The PDK used here is IHP SG13G2 with a modified .lib file: the timing, capacitance and power values were changed, while the .lef, .gds and wire RC files are unchanged. All results below are for the modified .lib, and differ from what the original PDK gives.

$ cat src/rtl/layer_output_packer.sv
// Gathers output-layer neuron results that finish at different times into one packed
// frame, strobes it to the max-finder, and flags duplicate lanes and abandoned frames.
module layer_output_packer #(
  parameter int unsigned NN_lyr    = 10,
  parameter int unsigned dataWidth = 16,
  parameter int unsigned TIMEOUT   = 1024
) (
  input  logic                        clk,
  input  logic                        rst,
  input  logic [NN_lyr-1:0]           neuronValid,
  input  logic [NN_lyr*dataWidth-1:0] neuronData,
  output logic                        outValid,
  output logic [NN_lyr*dataWidth-1:0] outData,
  output logic [NN_lyr-1:0]           capturedMask,
  output logic                        errDup,
  output logic                        errTimeout,
  output logic                        busy
);

  localparam int unsigned timerWidth = (TIMEOUT > 1) ? $clog2(TIMEOUT) : 1;
  localparam int unsigned busWidth   = NN_lyr * dataWidth;

  typedef enum logic [1:0] {IDLE, COLLECT, EMIT} stateT;

  stateT                 state, stateNext;
  logic [NN_lyr-1:0]     mask, maskNext;
  logic [NN_lyr-1:0]     captureEn;
  logic [NN_lyr-1:0]     newLanes;
  logic [timerWidth-1:0] timer, timerNext;
  logic [busWidth-1:0]   capReg, capNext;
  logic                  dupNext, timeoutNext;

  assign newLanes     = neuronValid & ~mask;
  assign capturedMask = mask;

  // Next-state, mask, timer and capture-enable decisions
  always_comb begin
    stateNext   = state;
    maskNext    = mask;
    timerNext   = timer;
    captureEn   = '0;
    dupNext     = 1'b0;
    timeoutNext = 1'b0;
    unique case (state)
      IDLE, EMIT: begin
        // EMIT's strobes open a fresh frame, never counted as duplicates
        captureEn = neuronValid;
        maskNext  = neuronValid;
        timerNext = '0;
        if (&neuronValid)      stateNext = EMIT;
        else if (|neuronValid) stateNext = COLLECT;
        else                   stateNext = IDLE;
      end
      COLLECT: begin
        dupNext = |(neuronValid & mask);
        if (&(mask | newLanes)) begin
          captureEn = newLanes;
          maskNext  = '1;
          stateNext = EMIT;
        end else if (timer == timerWidth'(TIMEOUT - 1)) begin
          timeoutNext = 1'b1;
          maskNext    = '0;
          timerNext   = '0;
          stateNext   = IDLE;
        end else begin
          captureEn = newLanes;
          maskNext  = mask | newLanes;
          timerNext = timer + timerWidth'(1);
        end
      end
      default: stateNext = IDLE;
    endcase
  end

  // Merge newly strobed lanes over the held captures
  always_comb begin
    capNext = capReg;
    for (int i = 0; i < int'(NN_lyr); i++) begin
      if (captureEn[i]) capNext[i*dataWidth +: dataWidth] = neuronData[i*dataWidth +: dataWidth];
    end
  end

  always_ff @(posedge clk or negedge rst) begin
    if (!rst) begin
      state      <= IDLE;
      mask       <= '0;
      timer      <= '0;
      capReg     <= '0;
      outValid   <= 1'b0;
      outData    <= '0;
      errDup     <= 1'b0;
      errTimeout <= 1'b0;
      busy       <= 1'b0;
    end else begin
      state      <= stateNext;
      mask       <= maskNext;
      timer      <= timerNext;
      capReg     <= capNext;
      outValid   <= (stateNext == EMIT);
      errDup     <= dupNext;
      errTimeout <= timeoutNext;
      busy       <= (stateNext != IDLE);
      if (stateNext == EMIT) outData <= capNext;
    end
  end

endmodule

$ cat config.mk
export PLATFORM = ihp-sg13g2
export DESIGN_NAME = layer_output_packer
export DESIGN_NICKNAME = d
export VERILOG_FILES = /design/src/rtl/layer_output_packer.sv
export SDC_FILE = /design/constraint.sdc
export NUM_CORES = 1
export LEC_CHECK = 0
export BUFFER_PORTS_ARGS = -buffer_cell sg13g2_buf_4
export CAP_MARGIN = 0
export CORE_MARGIN = 25
export CORE_UTILIZATION = 50
export CTS_BUF_LIST = sg13g2_buf_2 sg13g2_buf_4 sg13g2_buf_8
export CTS_CLUSTER_SIZE = 5
export DETAILED_ROUTE_END_ITERATION = 10
export LIB_FILES = /design/modified/sg13g2_stdcell_typ_1p20V_25C.lib
export MAX_ROUTING_LAYER = Metal4
export PLACE_DENSITY = 0.77
export SYNTH_ARGS = -nofsm -noshare
export SYNTH_HDL_FRONTEND = slang
export SYNTH_SLANG_ARGS = --single-unit
$ cat constraint.sdc
create_clock -name clk -period 3.6 [get_ports clk]
set_clock_uncertainty 0.15 [all_clocks]
set_input_delay 0.36 -clock clk [delete_from_list [all_inputs] [get_ports clk]]
set_output_delay 0.36 -clock clk [all_outputs]
set_load 0.01 [all_outputs]
$ cat ihp-sg13g2_excerpts/config.mk
# Some lines of ihp-sg13g2/config.mk
# A value set with ?= is a default, which the design's own settings replace.
export DONT_USE_CELLS += \
sg13g2_lgcp_1 \
sg13g2_sighold \
sg13g2_slgcp_1 \
sg13g2_dfrbp_2
export CORE_MARGIN ?= 17.5
export PLACE_DENSITY ?= 0.65
export MIN_ROUTING_LAYER    ?= Metal2
export MAX_ROUTING_LAYER    ?= Metal5
$ cat ihp-sg13g2_excerpts/tech.lef
# Some lines of ihp-sg13g2/lef/sg13g2_tech.lef
LAYER Metal1
  TYPE ROUTING ;
  DIRECTION HORIZONTAL ;
  PITCH 0.42 ;
  WIDTH 0.16 ;
END Metal1
LAYER Metal2
  TYPE ROUTING ;
  DIRECTION VERTICAL ;
  PITCH 0.48 ;
  WIDTH 0.20 ;
END Metal2
LAYER Metal3
  TYPE ROUTING ;
  DIRECTION HORIZONTAL ;
  PITCH 0.42 ;
  WIDTH 0.20 ;
END Metal3
LAYER Metal4
  TYPE ROUTING ;
  DIRECTION VERTICAL ;
  PITCH 0.48 ;
  WIDTH 0.20 ;
END Metal4
LAYER Metal5
  TYPE ROUTING ;
  DIRECTION HORIZONTAL ;
  PITCH 0.42 ;
  WIDTH 0.20 ;
END Metal5
# Some lines of ihp-sg13g2/lef/sg13g2_stdcell.lef
SITE CoreSite
  CLASS CORE ;
  SIZE 0.48 BY 3.78 ;
END CoreSite
$ cat ihp-sg13g2_excerpts/setRC.tcl
# Some lines of ihp-sg13g2/setRC.tcl
# kohm/um and pF/um, for estimates until the routed wires are extracted.
set_layer_rc -layer Metal2 -resistance 2.53519E-03 -capacitance 1.69121E-04
set_layer_rc -layer Metal3 -resistance 1.54329E-03 -capacitance 1.82832E-04
set_layer_rc -layer Metal4 -resistance 6.31424E-04 -capacitance 1.66454E-04
set_layer_rc -layer Metal5 -resistance 6.84051E-04 -capacitance 8.57431E-05
set_wire_rc -signal -resistance 2.07259E-03 -capacitance 1.73072E-04
set_wire_rc -clock -resistance 2.48603E-03 -capacitance 1.44812E-04
$ cat ihp-sg13g2_excerpts/modified/cells.lib
/* modified .lib: these are not the original PDK's values */
/* Excerpt of the modified library that the flow read. Cells: for some kinds of gate, the type with
   the most total area after synthesis of the first run. It also covers part of the worst setup path
   after layout of the first run. Delay tables are given for some arcs of that path, cut to the rows
   and columns near its slews and loads. Of an arc's conditions, only those that set its delay on
   the path are kept. The other tables are samples, cut to their first index points. Other cells,
   attributes and tables are omitted. */
/* /design/modified/sg13g2_stdcell_typ_1p20V_25C.lib (modified) */
library (sg13g2_stdcell_typ_1p20V_25C) {
  delay_model : table_lookup;
  capacitive_load_unit (1,pf);
  leakage_power_unit : "1pW";
  time_unit : "1ns";
  voltage_unit : "1V";
  input_threshold_pct_fall : 50;
  input_threshold_pct_rise : 50;
  nom_voltage : 1.2;
  output_threshold_pct_fall : 50;
  output_threshold_pct_rise : 50;
  slew_lower_threshold_pct_fall : 20;
  slew_lower_threshold_pct_rise : 20;
  slew_upper_threshold_pct_fall : 80;
  slew_upper_threshold_pct_rise : 80;
  power_lut_template (POWER_7x7ds1) {
    variable_1 : input_transition_time;
    variable_2 : total_output_net_capacitance;
  }
  lu_table_template (TIMING_DELAY_7x7ds1) {
    variable_1 : input_net_transition;
    variable_2 : total_output_net_capacitance;
  }
  power_lut_template (passive_POWER_7x1ds1) {
    variable_1 : input_transition_time;
  }
  cell (sg13g2_a21o_1) {
    area : 12.7008;
    cell_leakage_power : 83.8969;
    pin (X) {
      direction : "output";
      function : "((A1*A2)+B1)";
      max_capacitance : 0.3;
    }
    pin (A1) {
      direction : "input";
      capacitance : 0.00255453;
    }
    pin (A2) {
      direction : "input";
      capacitance : 0.0026389;
    }
    pin (B1) {
      direction : "input";
      capacitance : 0.00247373;
    }
  }
  cell (sg13g2_a21o_2) {
    area : 14.5152;
    pin (X) {
      direction : "output";
      function : "((A1*A2)+B1)";
      max_capacitance : 0.6;
      timing () {
        related_pin : "A1";
        timing_sense : positive_unate;
        timing_type : combinational;
        when : "!B1";
        cell_rise (TIMING_DELAY_7x7ds1) {
          index_1 ("0.0186, 0.0966, 0.174");
          index_2 ("0.0468, 0.078");
          values ( \
            "0.163742, 0.207895", \
            "0.201969, 0.246074", \
            "0.230672, 0.274911" \
          );
        }
      }
    }
    pin (A1) {
      direction : "input";
      capacitance : 0.00272481;
    }
    pin (A2) {
      direction : "input";
      capacitance : 0.00271884;
    }
    pin (B1) {
      direction : "input";
      capacitance : 0.00258362;
    }
  }
  cell (sg13g2_and2_1) {
    area : 9.072;
    cell_leakage_power : 126.601;
    pin (X) {
      direction : "output";
      function : "(A*B)";
      max_capacitance : 0.3;
      timing () {
        related_pin : "A";
        timing_sense : positive_unate;
        timing_type : combinational;
        cell_rise (TIMING_DELAY_7x7ds1) {
          index_1 ("0.0186, 0.0966");
          index_2 ("0.001, 0.0234");
          values ( \
            "0.0735902, 0.149941", \
            "0.109321, 0.186752" \
          );
        }
      }
    }
    pin (A) {
      direction : "input";
      capacitance : 0.00325448;
    }
    pin (B) {
      direction : "input";
      capacitance : 0.00324623;
    }
  }
  cell (sg13g2_buf_1) {
    area : 7.2576;
    pin (X) {
      direction : "output";
      function : "A";
      max_capacitance : 0.3;
      timing () {
        related_pin : "A";
        timing_sense : positive_unate;
        timing_type : combinational;
        cell_rise (TIMING_DELAY_7x7ds1) {
          index_1 ("0.0966, 0.174, 0.3294");
          index_2 ("0.0234, 0.039, 0.0648, 0.108");
          values ( \
            "0.223842, 0.289312, 0.397035, 0.577536", \
            "0.256168, 0.321515, 0.429419, 0.609678", \
            "0.304056, 0.369279, 0.476695, 0.656744" \
          );
        }
      }
    }
    pin (A) {
      direction : "input";
      capacitance : 0.00212759;
    }
  }
  cell (sg13g2_buf_16) {
    area : 45.36;
    cell_leakage_power : 692.695;
    pin (X) {
      direction : "output";
      function : "A";
      max_capacitance : 4.8;
      internal_power () {
        related_pin : "A";
        rise_power (POWER_7x7ds1) {
          index_1 ("0.0186, 0.0966, 0.174");
          index_2 ("0.001, 0.3744, 0.624");
          values ( \
            "0.0468784, 0.0521679, 0.0525204", \
            "0.0461412, 0.0498126, 0.051031", \
            "0.0468922, 0.049008, 0.0493727" \
          );
        }
      }
    }
    pin (A) {
      direction : "input";
      capacitance : 0.0160269;
    }
  }
  cell (sg13g2_buf_2) {
    area : 9.072;
    pin (X) {
      direction : "output";
      function : "A";
      max_capacitance : 0.6;
      timing () {
        related_pin : "A";
        timing_sense : positive_unate;
        timing_type : combinational;
        cell_rise (TIMING_DELAY_7x7ds1) {
          index_1 ("0.0966, 0.174");
          index_2 ("0.001, 0.0468, 0.078");
          values ( \
            "0.140263, 0.247085, 0.31266", \
            "0.1766, 0.285643, 0.35132" \
          );
        }
      }
    }
    pin (A) {
      direction : "input";
      capacitance : 0.0024621;
    }
  }
  cell (sg13g2_buf_4) {
    area : 14.5152;
    pin (X) {
      direction : "output";
      function : "A";
      max_capacitance : 1.2;
      timing () {
        related_pin : "A";
        timing_sense : positive_unate;
        timing_type : combinational;
        cell_rise (TIMING_DELAY_7x7ds1) {
          index_1 ("0.0186, 0.0966, 0.174, 0.3294");
          index_2 ("0.001, 0.0936");
          values ( \
            "0.106294, 0.219708", \
            "0.168843, 0.284031", \
            "0.213104, 0.332001", \
            "0.279024, 0.405971" \
          );
        }
      }
    }
    pin (A) {
      direction : "input";
      capacitance : 0.00348002;
    }
  }
  cell (sg13g2_dfrbpq_1) {
    area : 48.9888;
    cell_leakage_power : 418.623;
    pin (Q) {
      direction : "output";
      function : "IQ";
      max_capacitance : 0.3;
      timing () {
        related_pin : "CLK";
        timing_sense : non_unate;
        timing_type : rising_edge;
        cell_rise (TIMING_DELAY_7x7ds1) {
          index_1 ("0.0186, 0.0966");
          index_2 ("0.001, 0.0234");
          values ( \
            "0.231342, 0.327903", \
            "0.286947, 0.384359" \
          );
        }
      }
    }
    pin (CLK) {
      direction : "input";
      capacitance : 0.00376676;
      internal_power () {
        rise_power (passive_POWER_7x1ds1) {
          index_1 ("0.0186, 0.0966");
          values ( \
            "0.00718042, 0.00692933" \
          );
        }
      }
    }
    pin (D) {
      direction : "input";
      capacitance : 0.00193068;
    }
    pin (RESET_B) {
      direction : "input";
      capacitance : 0.00691786;
    }
    ff (IQ,IQN) {
      clear : "RESET_B'";
      clocked_on : "CLK";
      next_state : "D";
    }
  }
  cell (sg13g2_inv_1) {
    area : 5.4432;
    cell_leakage_power : 47.8824;
    pin (Y) {
      direction : "output";
      function : "!(A)";
      max_capacitance : 0.3;
      timing () {
        related_pin : "A";
        timing_sense : negative_unate;
        timing_type : combinational;
        cell_rise (TIMING_DELAY_7x7ds1) {
          index_1 ("0.0186, 0.0966, 0.174");
          index_2 ("0.001, 0.0234");
          values ( \
            "0.0281736, 0.116309", \
            "0.0545718, 0.174509", \
            "0.0677592, 0.220611" \
          );
        }
      }
    }
    pin (A) {
      direction : "input";
      capacitance : 0.00318287;
    }
  }
  cell (sg13g2_mux2_1) {
    area : 18.144;
    cell_leakage_power : 211.852;
    pin (X) {
      direction : "output";
      function : "(!S*A0)+(S*A1)";
      max_capacitance : 0.3;
      timing () {
        related_pin : "S";
        timing_sense : negative_unate;
        timing_type : combinational;
        when : "(A0 * !A1)";
        cell_fall (TIMING_DELAY_7x7ds1) {
          index_1 ("0.3294, 0.6408");
          index_2 ("0.001, 0.0234");
          values ( \
            "0.255111, 0.33033", \
            "0.305995, 0.381241" \
          );
        }
      }
      internal_power () {
        related_pin : "S";
        rise_power (POWER_7x7ds1) {
          index_1 ("0.0186, 0.0966, 0.174");
          index_2 ("0.001, 0.0234, 0.039");
          values ( \
            "0.00553683, 0.005769, 0.00578577", \
            "0.00548111, 0.00570151, 0.00573713", \
            "0.00546208, 0.00563929, 0.00567686" \
          );
        }
      }
    }
    pin (A0) {
      direction : "input";
      capacitance : 0.00266933;
    }
    pin (A1) {
      direction : "input";
      capacitance : 0.00276923;
    }
    pin (S) {
      direction : "input";
      capacitance : 0.0048483;
    }
  }
  cell (sg13g2_nand2_1) {
    area : 7.2576;
    cell_leakage_power : 67.4338;
    pin (Y) {
      direction : "output";
      function : "!(A*B)";
      max_capacitance : 0.3;
      timing () {
        related_pin : "A";
        timing_sense : negative_unate;
        timing_type : combinational;
        cell_rise (TIMING_DELAY_7x7ds1) {
          index_1 ("0.0186, 0.0966, 0.174");
          index_2 ("0.001, 0.0234");
          values ( \
            "0.0263529, 0.100758", \
            "0.0506985, 0.150235", \
            "0.062848, 0.189437" \
          );
        }
      }
    }
    pin (A) {
      direction : "input";
      capacitance : 0.00314566;
    }
    pin (B) {
      direction : "input";
      capacitance : 0.00324615;
    }
  }
  cell (sg13g2_nor2_1) {
    area : 7.2576;
    cell_leakage_power : 70.485;
    pin (Y) {
      direction : "output";
      function : "!(A+B)";
      max_capacitance : 0.3;
    }
    pin (A) {
      direction : "input";
      capacitance : 0.00307109;
    }
    pin (B) {
      direction : "input";
      capacitance : 0.00294825;
    }
  }
  cell (sg13g2_nor4_2) {
    area : 21.7728;
    pin (Y) {
      direction : "output";
      function : "!(A+B+C+D)";
      max_capacitance : 0.6;
      timing () {
        related_pin : "D";
        timing_sense : negative_unate;
        timing_type : combinational;
        cell_rise (TIMING_DELAY_7x7ds1) {
          index_1 ("0.0186, 0.0966, 0.174");
          index_2 ("0.001, 0.0468");
          values ( \
            "0.0672472, 0.367107", \
            "0.0934602, 0.394773", \
            "0.112763, 0.424263" \
          );
        }
      }
    }
    pin (A) {
      direction : "input";
      capacitance : 0.00581647;
    }
    pin (B) {
      direction : "input";
      capacitance : 0.00577433;
    }
    pin (C) {
      direction : "input";
      capacitance : 0.00572878;
    }
    pin (D) {
      direction : "input";
      capacitance : 0.00558931;
    }
  }
  cell (sg13g2_o21ai_1) {
    area : 9.072;
    cell_leakage_power : 63.32;
    pin (Y) {
      direction : "output";
      function : "!((A1+A2)*B1)";
      max_capacitance : 0.3;
      timing () {
        related_pin : "A1";
        timing_sense : negative_unate;
        timing_type : combinational;
        cell_rise (TIMING_DELAY_7x7ds1) {
          index_1 ("0.0186, 0.0966");
          index_2 ("0.001, 0.0234");
          values ( \
            "0.0835519, 0.279534", \
            "0.119185, 0.32004" \
          );
        }
      }
    }
    pin (A1) {
      direction : "input";
      capacitance : 0.00380985;
    }
    pin (A2) {
      direction : "input";
      capacitance : 0.00377488;
    }
    pin (B1) {
      direction : "input";
      capacitance : 0.00362688;
    }
  }
  cell (sg13g2_or3_1) {
    area : 12.7008;
    cell_leakage_power : 79.2499;
    pin (X) {
      direction : "output";
      function : "(A+B+C)";
      max_capacitance : 0.3;
    }
    pin (A) {
      direction : "input";
      capacitance : 0.0028796;
    }
    pin (B) {
      direction : "input";
      capacitance : 0.00280567;
    }
    pin (C) {
      direction : "input";
      capacitance : 0.00266742;
    }
  }
  cell (sg13g2_or4_1) {
    area : 14.5152;
    pin (X) {
      direction : "output";
      function : "(A+B+C+D)";
      max_capacitance : 0.3;
      timing () {
        related_pin : "C";
        timing_sense : positive_unate;
        timing_type : combinational;
        cell_fall (TIMING_DELAY_7x7ds1) {
          index_1 ("0.0186, 0.0966");
          index_2 ("0.001, 0.0234, 0.039");
          values ( \
            "0.161251, 0.245291, 0.285832", \
            "0.186109, 0.270769, 0.311145" \
          );
        }
      }
    }
    pin (A) {
      direction : "input";
      capacitance : 0.00287251;
    }
    pin (B) {
      direction : "input";
      capacitance : 0.00277184;
    }
    pin (C) {
      direction : "input";
      capacitance : 0.00273547;
    }
    pin (D) {
      direction : "input";
      capacitance : 0.00264434;
    }
  }
  cell (sg13g2_xnor2_1) {
    area : 14.5152;
    cell_leakage_power : 103.227;
    pin (Y) {
      direction : "output";
      function : "!(A^B)";
      max_capacitance : 0.3;
      timing () {
        related_pin : "A";
        timing_sense : non_unate;
        timing_type : combinational;
        cell_rise (TIMING_DELAY_7x7ds1) {
          index_1 ("0.0186, 0.0966, 0.174");
          index_2 ("0.001, 0.0234, 0.039");
          values ( \
            "0.070171, 0.240475, 0.356488", \
            "0.1057, 0.281972, 0.398454", \
            "0.127771, 0.317813, 0.435301" \
          );
        }
      }
    }
    pin (A) {
      direction : "input";
      capacitance : 0.00725211;
    }
    pin (B) {
      direction : "input";
      capacitance : 0.00656392;
    }
  }
}
Results with the modified .lib:
== Use of the excerpt's cells after synthesis of the first run ==
{| class="wikitable"
|+ Cells by type
! cell !! number !! area (um2)
|-
| dfrbpq_1 || 345 || 16901.1
|-
| mux2_1 || 322 || 5842.4
|-
| buf_16 || 17 || 771.1
|-
| nor2_1 || 26 || 188.7
|-
| o21ai_1 || 20 || 181.4
|-
| a21o_1 || 13 || 165.1
|-
| xnor2_1 || 8 || 116.1
|-
| a21o_2 || 7 || 101.6
|-
| buf_4 || 6 || 87.1
|-
| nand2_1 || 11 || 79.8
|-
| inv_1 || 14 || 76.2
|-
| buf_1 || 7 || 50.8
|-
| buf_2 || 5 || 45.4
|-
| or3_1 || 3 || 38.1
|-
| nor4_2 || 1 || 21.8
|-
| and2_1 || 2 || 18.1
|-
| or4_1 || 1 || 14.5
|-
| types not in the excerpt (9) || 73 || 1037.3
|-
| all cells || 881 || 25736.7
|}

== Cell delays on the worst setup path of the routed design of the first run ==
With extracted wires. A load is pins plus wire; the timer also models wire resistance, so a delay can differ from the table's value at that load.

* Kind: input -> register
* Input arrival: 0.3600 ns

{| class="wikitable"
|+ Arc by arc
! cell !! pins !! edges !! input wire delay (ns) !! input transition (ns) !! fanout !! load (pF) !! cell delay (ns) !! output arrival (ns)
|-
| dlygate4sd3_1 || A to X || rise to rise || 0.0001 || 0.0002 || 1 || 0.0134 || 0.5675 || 0.9276
|-
| buf_4 || A to X || rise to rise || 0.0003 || 0.1092 || 5 || 0.0253 || 0.2062 || 1.1341
|-
| nor2_1 || A to Y || rise to fall || 0.0006 || 0.0659 || 1 || 0.0049 || 0.0563 || 1.1910
|-
| or4_1 || C to X || fall to fall || 0.0000 || 0.0564 || 1 || 0.0076 || 0.1981 || 1.3891
|-
| nor4_2 || D to Y || fall to rise || 0.0001 || 0.0531 || 4 || 0.0185 || 0.1937 || 1.5828
|-
| buf_1 || A to X || rise to rise || 0.0004 || 0.2274 || 6 || 0.0245 || 0.2772 || 1.8605
|-
| buf_2 || A to X || rise to rise || 0.0002 || 0.1609 || 8 || 0.0371 || 0.2556 || 2.1163
|-
| a21o_2 || A1 to X || rise to rise || 0.0008 || 0.1302 || 7 || 0.0521 || 0.2209 || 2.3380
|-
| buf_1 || A to X || rise to rise || 0.0020 || 0.1165 || 8 || 0.0544 || 0.3612 || 2.7011
|-
| mux2_1 || S to X || rise to fall || 0.0014 || 0.3391 || 2 || 0.0088 || 0.2829 || 2.9854
|-
| mux2_1 || A1 to X || fall to fall || 0.0001 || 0.0572 || 1 || 0.0041 || 0.1404 || 3.1259
|}

* Data arrival time: 3.1259 ns
* Data required time: 3.7962 ns
* Slack: 0.6703 ns

Results with the modified .lib:
==> results of run 1 <==
logic make-up after synthesis:
logic type | Yosys count | synth area share [%]
DFF | 345 | 65.7
muxes | 322 | 22.7
and+or+nand+nor | 80 | 2.78
buffers and inverters | 71 | 6.02
AOI/OAI and AO/OA | 55 | 2.37
xor gates and xnor gates | 8 | 0.451
sequential cells by signal, indices dropped and copies added, names as in the netlist:
register and flops:
outData 160, busy 1, errTimeout 1, capReg 160, outValid 1, errDup 1, capturedMask 10, timer 10
state 1
power by group:
group	switching, W	internal (W)
logic	0.00198	0.00185
clock network	0.00125	0.00126
registers	0.000604	0.00509
critical path, cell delays in order:
cell           delay, ns
dlygate4sd3_1       0.57
buf_4               0.21
nor2_1              0.06
or4_1               0.20
nor4_2              0.19
buf_1               0.28
buf_2               0.26
a21o_2              0.22
buf_1               0.36
mux2_1              0.28
mux2_1              0.14
stage by stage:
step / area (um^2) / hold slack, ns / instances / power, W
2_1_floorplan: 25700 / 0.266 / 881 / 0.00799
3_3_place_gp: 30300 / 0.279 / 1303 / 0.00929
3_5_place_dp: 30300 / 0.281 / 1303 / 0.00943
4_1_cts: 35300 / 0.0213 / 1568 / 0.0120
5_1_grt: 35300 / 0.0179 / 1569 / 0.0127
6_report: 35300 / 0.0570 / 1569 / 0.0120
Yosys cell counts:
master      n  area [um^2]
dfrbpq_1  345        16900
mux2_1    322         5840
nor2_1     26          189
buf_8      22          519
o21ai_1    20          181
buf_16     17          771
a22oi_1    15          163
inv_1      14         76.2
nor3_1     14          127
a21o_1     13          165
nand2_1    11         79.8
nor4_1      8         87.1
xnor2_1     8          116
a21o_2      7          102
buf_1       7         50.8
buf_4       6         87.1
nand3_1     6         54.4
buf_2       5         45.4
nand4_1     3         32.7
or2_1       3         27.2
or3_1       3         38.1
and2_1      2         18.1
and4_1      1         14.5
nand3b_1    1         12.7
nor4_2      1         21.8
or4_1       1         14.5
routing by layer:
| metal | global-route usage (%) | wire (um) | part of all wire [%] |
|---|---|---|---|
| Metal4 | 0.369 | 1250 | 2.2 |
| Metal2 | 25.4 | 32400 | 56 |
| Metal5 | - | 0 | 0 |
| Metal3 | 14.6 | 24400 | 42 |
how the worst max path moves through the flow:
| stage | to | slack [ns] | from |
|---|---|---|---|
| after detailed placement | outData[115]$_DFFE_PN0P_ | 0.79 | neuronValid[4] |
| after floorplan | outData[100]$_DFFE_PN0P_ | 1.50 | capturedMask[5]$_DFFE_PN0P_ |
| after global routing | outData[114]$_DFFE_PN0P_ | 0.61 | neuronValid[2] |
| after CTS | outData[119]$_DFFE_PN0P_ | 0.74 | neuronValid[4] |
| after global placement | outData[85]$_DFFE_PN0P_ | 0.88 | neuronValid[4] |
| final | outData[80]$_DFFE_PN0P_ | 0.67 | neuronValid[0] |
layout make-up:
cell class | count | area share (%)
Multi-Input combinational cell | 465 | 20.6
Sequential cell | 345 | 47.8
Timing Repair Buffer | 648 | 24.8
Inverter | 14 | 0.216
Clock buffer | 97 | 6.48
==> results.toml, run 1 <==
[final_layout]
fill_cells = 1926
final_util_pct = 70.1
seqCellArea_um2 = 16900
multiInputGateArea_um2 = 7290
final_net_count = 1732
diodes = 0
drive_gt1_share_pct = 29.4
area_delta_synth_final_pct = 37.3
final_cell_mix = "345 x dfrbpq_1, 345 x buf_4, 322 x mux2_1"

[setup_path]
path_class = "in -> reg"
endpoint_kind = "flop"
cp.required_ns = 3.80
r2r_end = "outData[80]$_DFFE_PN0P_"
critPathMaxFanout = 8
setup.worst_path.start_class = "input port"
arrival_ns = 3.13
rr_worst_depth = 9
reg2reg_slack_ns = 0.87
worstReg2RegStart = "capturedMask[2]$_DFFE_PN0P_"

[route]
vias = 9529
drtPass1Iterations = 4
antenna_left = 0
drt_iter0_drc = 487
routed_wl_um = 58000
wl_per_cell_um = 37.0
vias_per_cell = 6.07
drc = 0

[place]
gp_congestion = 0.733
dp_hpwl_um = 42100
pre_cts_slack_ns = 0.793
io_buffer_count = 345

[clocking]
insertion_delay_ns = 0.53
root_buffer = "buf_8"
hold_buffers = 168
clk_pin_slew_ns = 0.04
numCtsBuffers = 86
ctsResizeCount = 0
cts_setup_buffers = 0
clockBufferDepth = 3
cts_tree = "built"
htreeDepth = 4
clock-sinks = 345

[run_status]
violations = "fanout limit"
status = "finished with violations"

[yosys]
yosysSeqAreaShare_pct = 65.7
syn-num-nets = 1053
ys_warn_count = 1
ys_seq_elements = 345
synth_area_per_cell_um2 = 29.2
netlist_area_um2 = 25700
ys_types = 26
netlist_instances = 881

[grt]
grt_overflow_total = 0
gr-usage-all-layers_pct = 13.5
antenna_found_initial = 0
grt_max_degree = 17
grt_pass1_wl_um = 85200
grt_pass1_vias = 10700

[timing]
setup_violations = 0
fin_ws_ns = 0.670
fmax_ghz = 0.341
relSlewSlack_pct = 81.3
maxSlewViolCount = 0
rsz0062_at_grt = "false"
fanout_violations = 1
tightest_slew_ns = 0.469
fin_setup_tns_ns = 0
hold_viol = 0
period_share_pct = 81.4
fin_crit_ns = 2.93

[floorplanning]
core_um2 = 50400
rows = 59
start_util_pct = 51.0
die_area_um2 = 76700
n_tap_cell = 0
die_y_um = 277
io_pins = 346
die_w_um = 277

[pwr]
power_per_cell_area_nw_per_um2 = 341
vdd_drop_max_v = 0.00337
p_leak_nw = 927

[worst_hold_path]
hold_path_end = "capturedMask[6]$_DFFE_PN0P_"
hp-class = "in -> reg"
hp-start = "neuronValid[6]"
min_path_cells = 3

[flow_run]
drv_cap = 0
Power figures use the tool's default switching activity.
==> inputs of run 2 (changes only) <==
- ABC_AREA: unset -> 1
- PLACE_DENSITY: 0.77 -> 0.75
- clock period: 3.6 -> 2.8 ns (I/O delays scaled with it)
Results with the modified .lib:
==> run 2 against run 1 <==
  * The flow still finishes with violations (fanout limit)
  * Worst setup slack got worse by 0.60 ns
  * Combinational power increased by 55%
  * Sequential power increased by 27%
  * Synthesized cell count increased by 100%
  * First-iteration DRC count increased by 54%
  * Synthesized area increased by 17%
  * Non-clock buffer count increased by 78
  * Via count increased by 39%
  * Critical path type unchanged
  * Critical endpoint is now outData[119]$_DFFE_PN0P_
  * Largest cell class unchanged
==> results.toml, run 2 <==
[yosys]
ys_warn_count = 1
synth_top_area_cell = "dfrbpq_1"
syn-num-nets = 1931
ys_seq_elements = 345
netlist_area_um2 = 30100
post-synth-top-count-cell = "dfrbpq_1"
yosysSeqAreaShare_pct = 56.1
ys_types = 31
netlist.area_leader.share_pct = 56.1
netlist_instances = 1759
synth_ff_type = "dfrbpq_1"
synth_common_cells = "345 x dfrbpq_1, 344 x inv_1, 259 x nor2_1"
synth_area_per_cell_um2 = 17.1
synthTopCellsByArea = "dfrbpq_1 56%, nor2_1 6.2%, inv_1 6.2%, nor3_1 5.1%, buf_8 4.2%"

[timing]
fmax_ghz = 0.367
fin_crit_ns = 2.73
hold_viol = 0
maxSlewViolCount = 0
fin_setup_tns_ns = 0
whs_ns = 0.0289
setup_violations = 0
fanout_violations = 1
tightest_slew_ns = 0.505
rsz0062_at_grt = "true"
relSlewSlack_pct = 79.9
period_share_pct = 97.4

[floorplanning]
io_pins = 346
core_um2 = 59200
die_y_um = 296
rows = 64
die_area_um2 = 87300
start_util_pct = 50.9
n_tap_cell = 0
die_w_um = 296

[place]
post_dp_cell_area_um2 = 34700
io_buffer_count = 345
dp_hpwl_um = 50000
gp_congestion = 0.705

[setup_path]
cp.buffers_inverters = 5
endpoint_kind = "flop"
reg2reg_slack_ns = 0.18
path_cells = "dlygate4sd3_1 > buf_4 > nor2_1 > nor2_1 > nand2_1 > nor2b_1 > and2_2 > nand2_2 > o21ai_1 > buf_4 > buf_2 > buf_1 > nor2_1 > a21oi_1"
cpLargestDelayFamily = "buffers and inverters"
cp_slowest_cell = "dlygate4sd3_1"
setup.worst_path.start_class = "input port"
critPathMaxStageDelay_ns = 0.56
path_class = "in -> reg"
cp.required_ns = 2.98
critPathMaxFanout = 8
cp_common_cell = "nor2_1"
arrival_ns = 2.90

[run_status]
violations = "fanout limit"
status = "finished with violations"

[final_layout]
design_area_um2 = 39800
final_cell_mix = "347 x buf_4, 345 x dfrbpq_1, 344 x inv_1"
final_util_pct = 67.1
top_regs = "capReg: 160 flops, outData: 160 flops"
diodes = 0
final_net_count = 2642
area_delta_synth_final_pct = 31.9
drive_gt1_share_pct = 30.5
layout_commonest_cell = "buf_4"

[flow_run]
drv_cap = 0

[grt]
grt_pass1_wl_um = 102000
grt_overflow_total = 0
grt_max_degree = 17
grt_pass1_vias = 14200
gr-usage-all-layers_pct = 13.5
antenna_found_initial = 0

[route]
vias = 13200
route.metal4.wl_um = 1440
antenna_left = 0
drc = 0
vias_per_cell = 5.34
metal2_length_um = 36100
drtPass1Iterations = 4
drt_iter0_drc = 751
wl_per_cell_um = 26.7
routed_wl_um = 66200
metal3WireLength_um = 28700

[clocking]
clockBufferDepth = 3
htreeDepth = 4
cts_tree = "built"
numCtsBuffers = 86
clk_pin_slew_ns = 0.05
root_buffer = "buf_8"
clock-sinks = 345
insertion_delay_ns = 0.53
cts_setup_buffers = 0

[pwr]
power_per_cell_area_nw_per_um2 = 412
vdd_drop_max_v = 0.00644
p_leak_nw = 1100
power_w = 0.0164

[worst_hold_path]
hp-class = "in -> async"
[run 2: cell count changes after synthesis, moves of 14 or more]
| cell | before | now |
|---|---|---|
| o21ai_1 | 20 | 4 |
| a21oi_2 | 0 | 71 |
| buf_1 | 7 | 21 |
| buf_8 | 22 | 54 |
| a21oi_1 | 0 | 112 |
| nor2_2 | 0 | 92 |
| nor2_1 | 26 | 259 |
| inv_1 | 14 | 344 |
| nor3_1 | 14 | 171 |
| mux2_1 | 322 | 0 |
| nor2b_1 | 0 | 94 |
| nor2b_2 | 0 | 90 |
[run 2: cell families (layout without fill, tap and decap cells)]
kind of cell    Yosys count  after routing  share of synthesized area, %
simple gates            768            768                          23.3
buf+inv                 454           1174                          13.5
flops                   345            345                          56.1
compound gates          192            192                          7.11
[run 2: what timing repair did]
item | 4_1_cts | 5_1_grt
hold endpoints to repair | 323 | 0
setup endpoints to repair | 0 | 113
resized for setup | 0 | 17
hold buffers | 168 | 0
[run 2: routing by layer]
metal,up-vias,track usage [%],share of wire (%)
Metal4,0,0.0822,2.2
Metal2,5991,24.8,55
Metal5,-,-,0
Metal1,7071,-,-
Metal3,184,15.2,43
[run 2: stage by stage]
stage | std cells | setup WS (ns)
finish | 2479 | 0.0730
global placement | 2214 | 0.193
CTS | 2479 | 0.0108
global route | 2479 | -0.105
floorplan | 1759 | 0.861
detailed placement | 2214 | 0.0844
[run 2: final timing paths]
path | startpoint | endpoint | cells after the start
max | neuronValid[0] | outData[119]$_DFFE_PN0P_ | 14
min | rst | busy$_DFF_PN0_ | 1
max reg2reg | capturedMask[5]$_DFFE_PN0P_ | outData[119]$_DFFE_PN0P_ | 11
min reg2reg | timer[9]$_DFFE_PN0P_ | timer[9]$_DFFE_PN0P_ | 2
max in group asynchronous | rst | capReg[10]$_DFF_PN0_ | 3
min in group clk | neuronValid[7] | capturedMask[7]$_DFFE_PN0P_ | 5
[run 2: layout make-up]
type                    instances  area (um^2)
repair buffers                726         9460
flip-flops and latches        345        16900
clock buffers                  97         2290
multi-input cells             960         9170
fillers                      2736        19500
inverters                     351         1940
[run 2: where the power goes]
part	switching (W)	internal (W)	total, W
clock	0.00160	0.00161	0.00322
sequential	0.000727	0.00648	0.00721
combinational	0.00373	0.00223	0.00596
==> inputs of run 3 (changes only) <==
- SETUP_SLACK_MARGIN: unset -> 0.2
Results with the modified .lib:
==> run 3 against run 2 <==
  * The run still ends with fanout limit unresolved
  * Clock power about the same
  * Critical path depth shrank 3
  * Register-to-register slack better by 0.20 ns
  * Clock-buffer cell count unchanged
  * Fmax up 13%
  * Die area did not move
  * Combinational power grew 2%
  * Final cell count grew 0.20%
  * Flip-flop and latch count unchanged
==> results.toml, run 3 (synthesis gave the netlist of run 2 again) <==
[timing]
fmax_ghz = 0.413
fin_crit_ns = 2.42
fanout_violations = 1
maxSlewViolCount = 0
fin_ws_ns = 0.376
rsz0062_at_grt = "true"
period_share_pct = 86.6
fin_setup_tns_ns = 0
setup_violations = 0
tightest_slew_ns = 0.487
hold_viol = 0
relSlewSlack_pct = 80.6

[setup_path]
arrival_ns = 2.63
cp.required_ns = 3.01
cp_slowest_cell = "dfrbpq_1"
path_cells = "nand2b_1 > nand2_1 > nor2_2 > and2_2 > nand2_2 > o21ai_1 > buf_8 > buf_2 > buf_4 > nor2_1 > a21oi_2"
path_class = "reg -> reg"
critPathMaxFanout = 8
setup.worst_path.start_class = "flop"
endpoint_kind = "flop"
critPathMaxStageDelay_ns = 0.36

[place]
dp_hpwl_um = 50000
gp_congestion = 0.705
place_inst = 2214
io_buffer_count = 345
pre_cts_slack_ns = 0.0844

[run_status]
violations = "fanout limit"
status = "finished with violations"

[floorplanning]
die_y_um = 296
die_area_um2 = 87300
core_um2 = 59200
io_pins = 346
start_util_pct = 50.9
rows = 64
die_w_um = 296
n_tap_cell = 0

[route]
drtPass1Iterations = 5
metal3WireLength_um = 28900
antenna_left = 0
vias_per_cell = 5.39
drt_iter0_drc = 694
metal2_length_um = 36600
drc = 0
wl_per_cell_um = 26.9
routed_wl_um = 66900
route.metal4.wl_um = 1380
vias = 13400

[clocking]
root_buffer = "buf_8"
clockBufferDepth = 3
insertion_delay_ns = 0.54
clk_pin_slew_ns = 0.05
clock-sinks = 345
htreeDepth = 4
cts_tree = "built"
numCtsBuffers = 86

[final_layout]
final_cell_mix = "364 x buf_4, 344 x inv_1, 339 x dfrbpq_1"
top_regs = "capReg: 160 flops, outData: 160 flops"
final_util_pct = 67.7
layout_commonest_cell = "buf_4"
area_delta_synth_final_pct = 32.9
instances_no_fill = 2484
diodes = 0
final_net_count = 2647
drive_gt1_share_pct = 31.7

[flow_run]
drv_cap = 0

[grt]
grt_pass1_wl_um = 102000
grt_overflow_total = 0
grt_pass1_vias = 14300
grt_max_degree = 17
antenna_found_initial = 0
gr-usage-all-layers_pct = 13.6

[pwr]
power_per_cell_area_nw_per_um2 = 412
p_leak_nw = 1090
vdd_drop_max_v = 0.00563

[worst_hold_path]
hp-class = "in -> async"
## run 3: cell types whose count changed in the layout (fill, tap and decap cells not counted), sizes merged
cell	change
buf	+4
dlygate4sd3	+1
## run 3: final timing paths
kind / from / endpoint / slack, ns / cells after the start
hold reg to reg: timer[9]$_DFFE_PN0P_ / timer[9]$_DFFE_PN0P_ / 0.25 / 2
hold / removal: rst / busy$_DFF_PN0_ / 0.03 / 1
max in group asynchronous: rst / outData[8]$_DFFE_PN0P_ / 1.46 / 4
setup reg to reg: capturedMask[3]$_DFFE_PN0P_ / outData[23]$_DFFE_PN0P_ / 0.38 / 11
min in group clk: neuronValid[1] / capturedMask[1]$_DFFE_PN0P_ / 0.06 / 4
setup / recovery: capturedMask[3]$_DFFE_PN0P_ / outData[23]$_DFFE_PN0P_ / 0.38 / 11
## run 3: layer usage
layer   track usage [%]  vias up  part of all wire (%)
Metal2             24.9     6092                    55
Metal1                -     7079                     -
Metal3             15.3      210                    43
Metal4           0.0870        0                   2.1
Metal5                -        -                     0
## run 3: per-stage QoR
step | power [W] | hold WS [ns] | instance area, um^2
after global placement | 0.0129 | 0.233 | 34700
after floorplan | 0.0110 | 0.216 | 30100
after CTS | 0.0164 | 0.00169 | 39800
after detailed placement | 0.0131 | 0.241 | 34700
after global routing | 0.0177 | 0.0182 | 40100
final | 0.0165 | 0.0277 | 40100
## run 3: where the power goes
part / internal (W) / total (W) / switching, W
registers: 0.00649 / 0.00721 / 0.000727
clock network: 0.00161 / 0.00322 / 0.00161
logic: 0.00231 / 0.00607 / 0.00376
total: 0.0104 / 0.0165 / 0.00610
## run 3: cell type report
cell class	instances	area [um^2]
inverter	351	1940
clock buffer	97	2290
multi-input combinational	960	9170
fill	2696	19200
sequential	345	16900
timing repair buffer	731	9760
## run 3: critical path: cells and delay by family (launching register included)
kind | cells | cell delay (ns)
DFF | 1 | 0.36
AOI/OAI and AO/OA | 2 | 0.28
and+or+nand+nor | 6 | 0.73
buffers and inverters | 3 | 0.74
## run 3: timing repair
item / 4_1_cts / 5_1_grt
resized for setup: 5 / 76
hold buffers: 169 / 0
setup buffers: 0 / 4
hold endpoints to repair: 323 / 0
setup endpoints to repair: 25 / 180
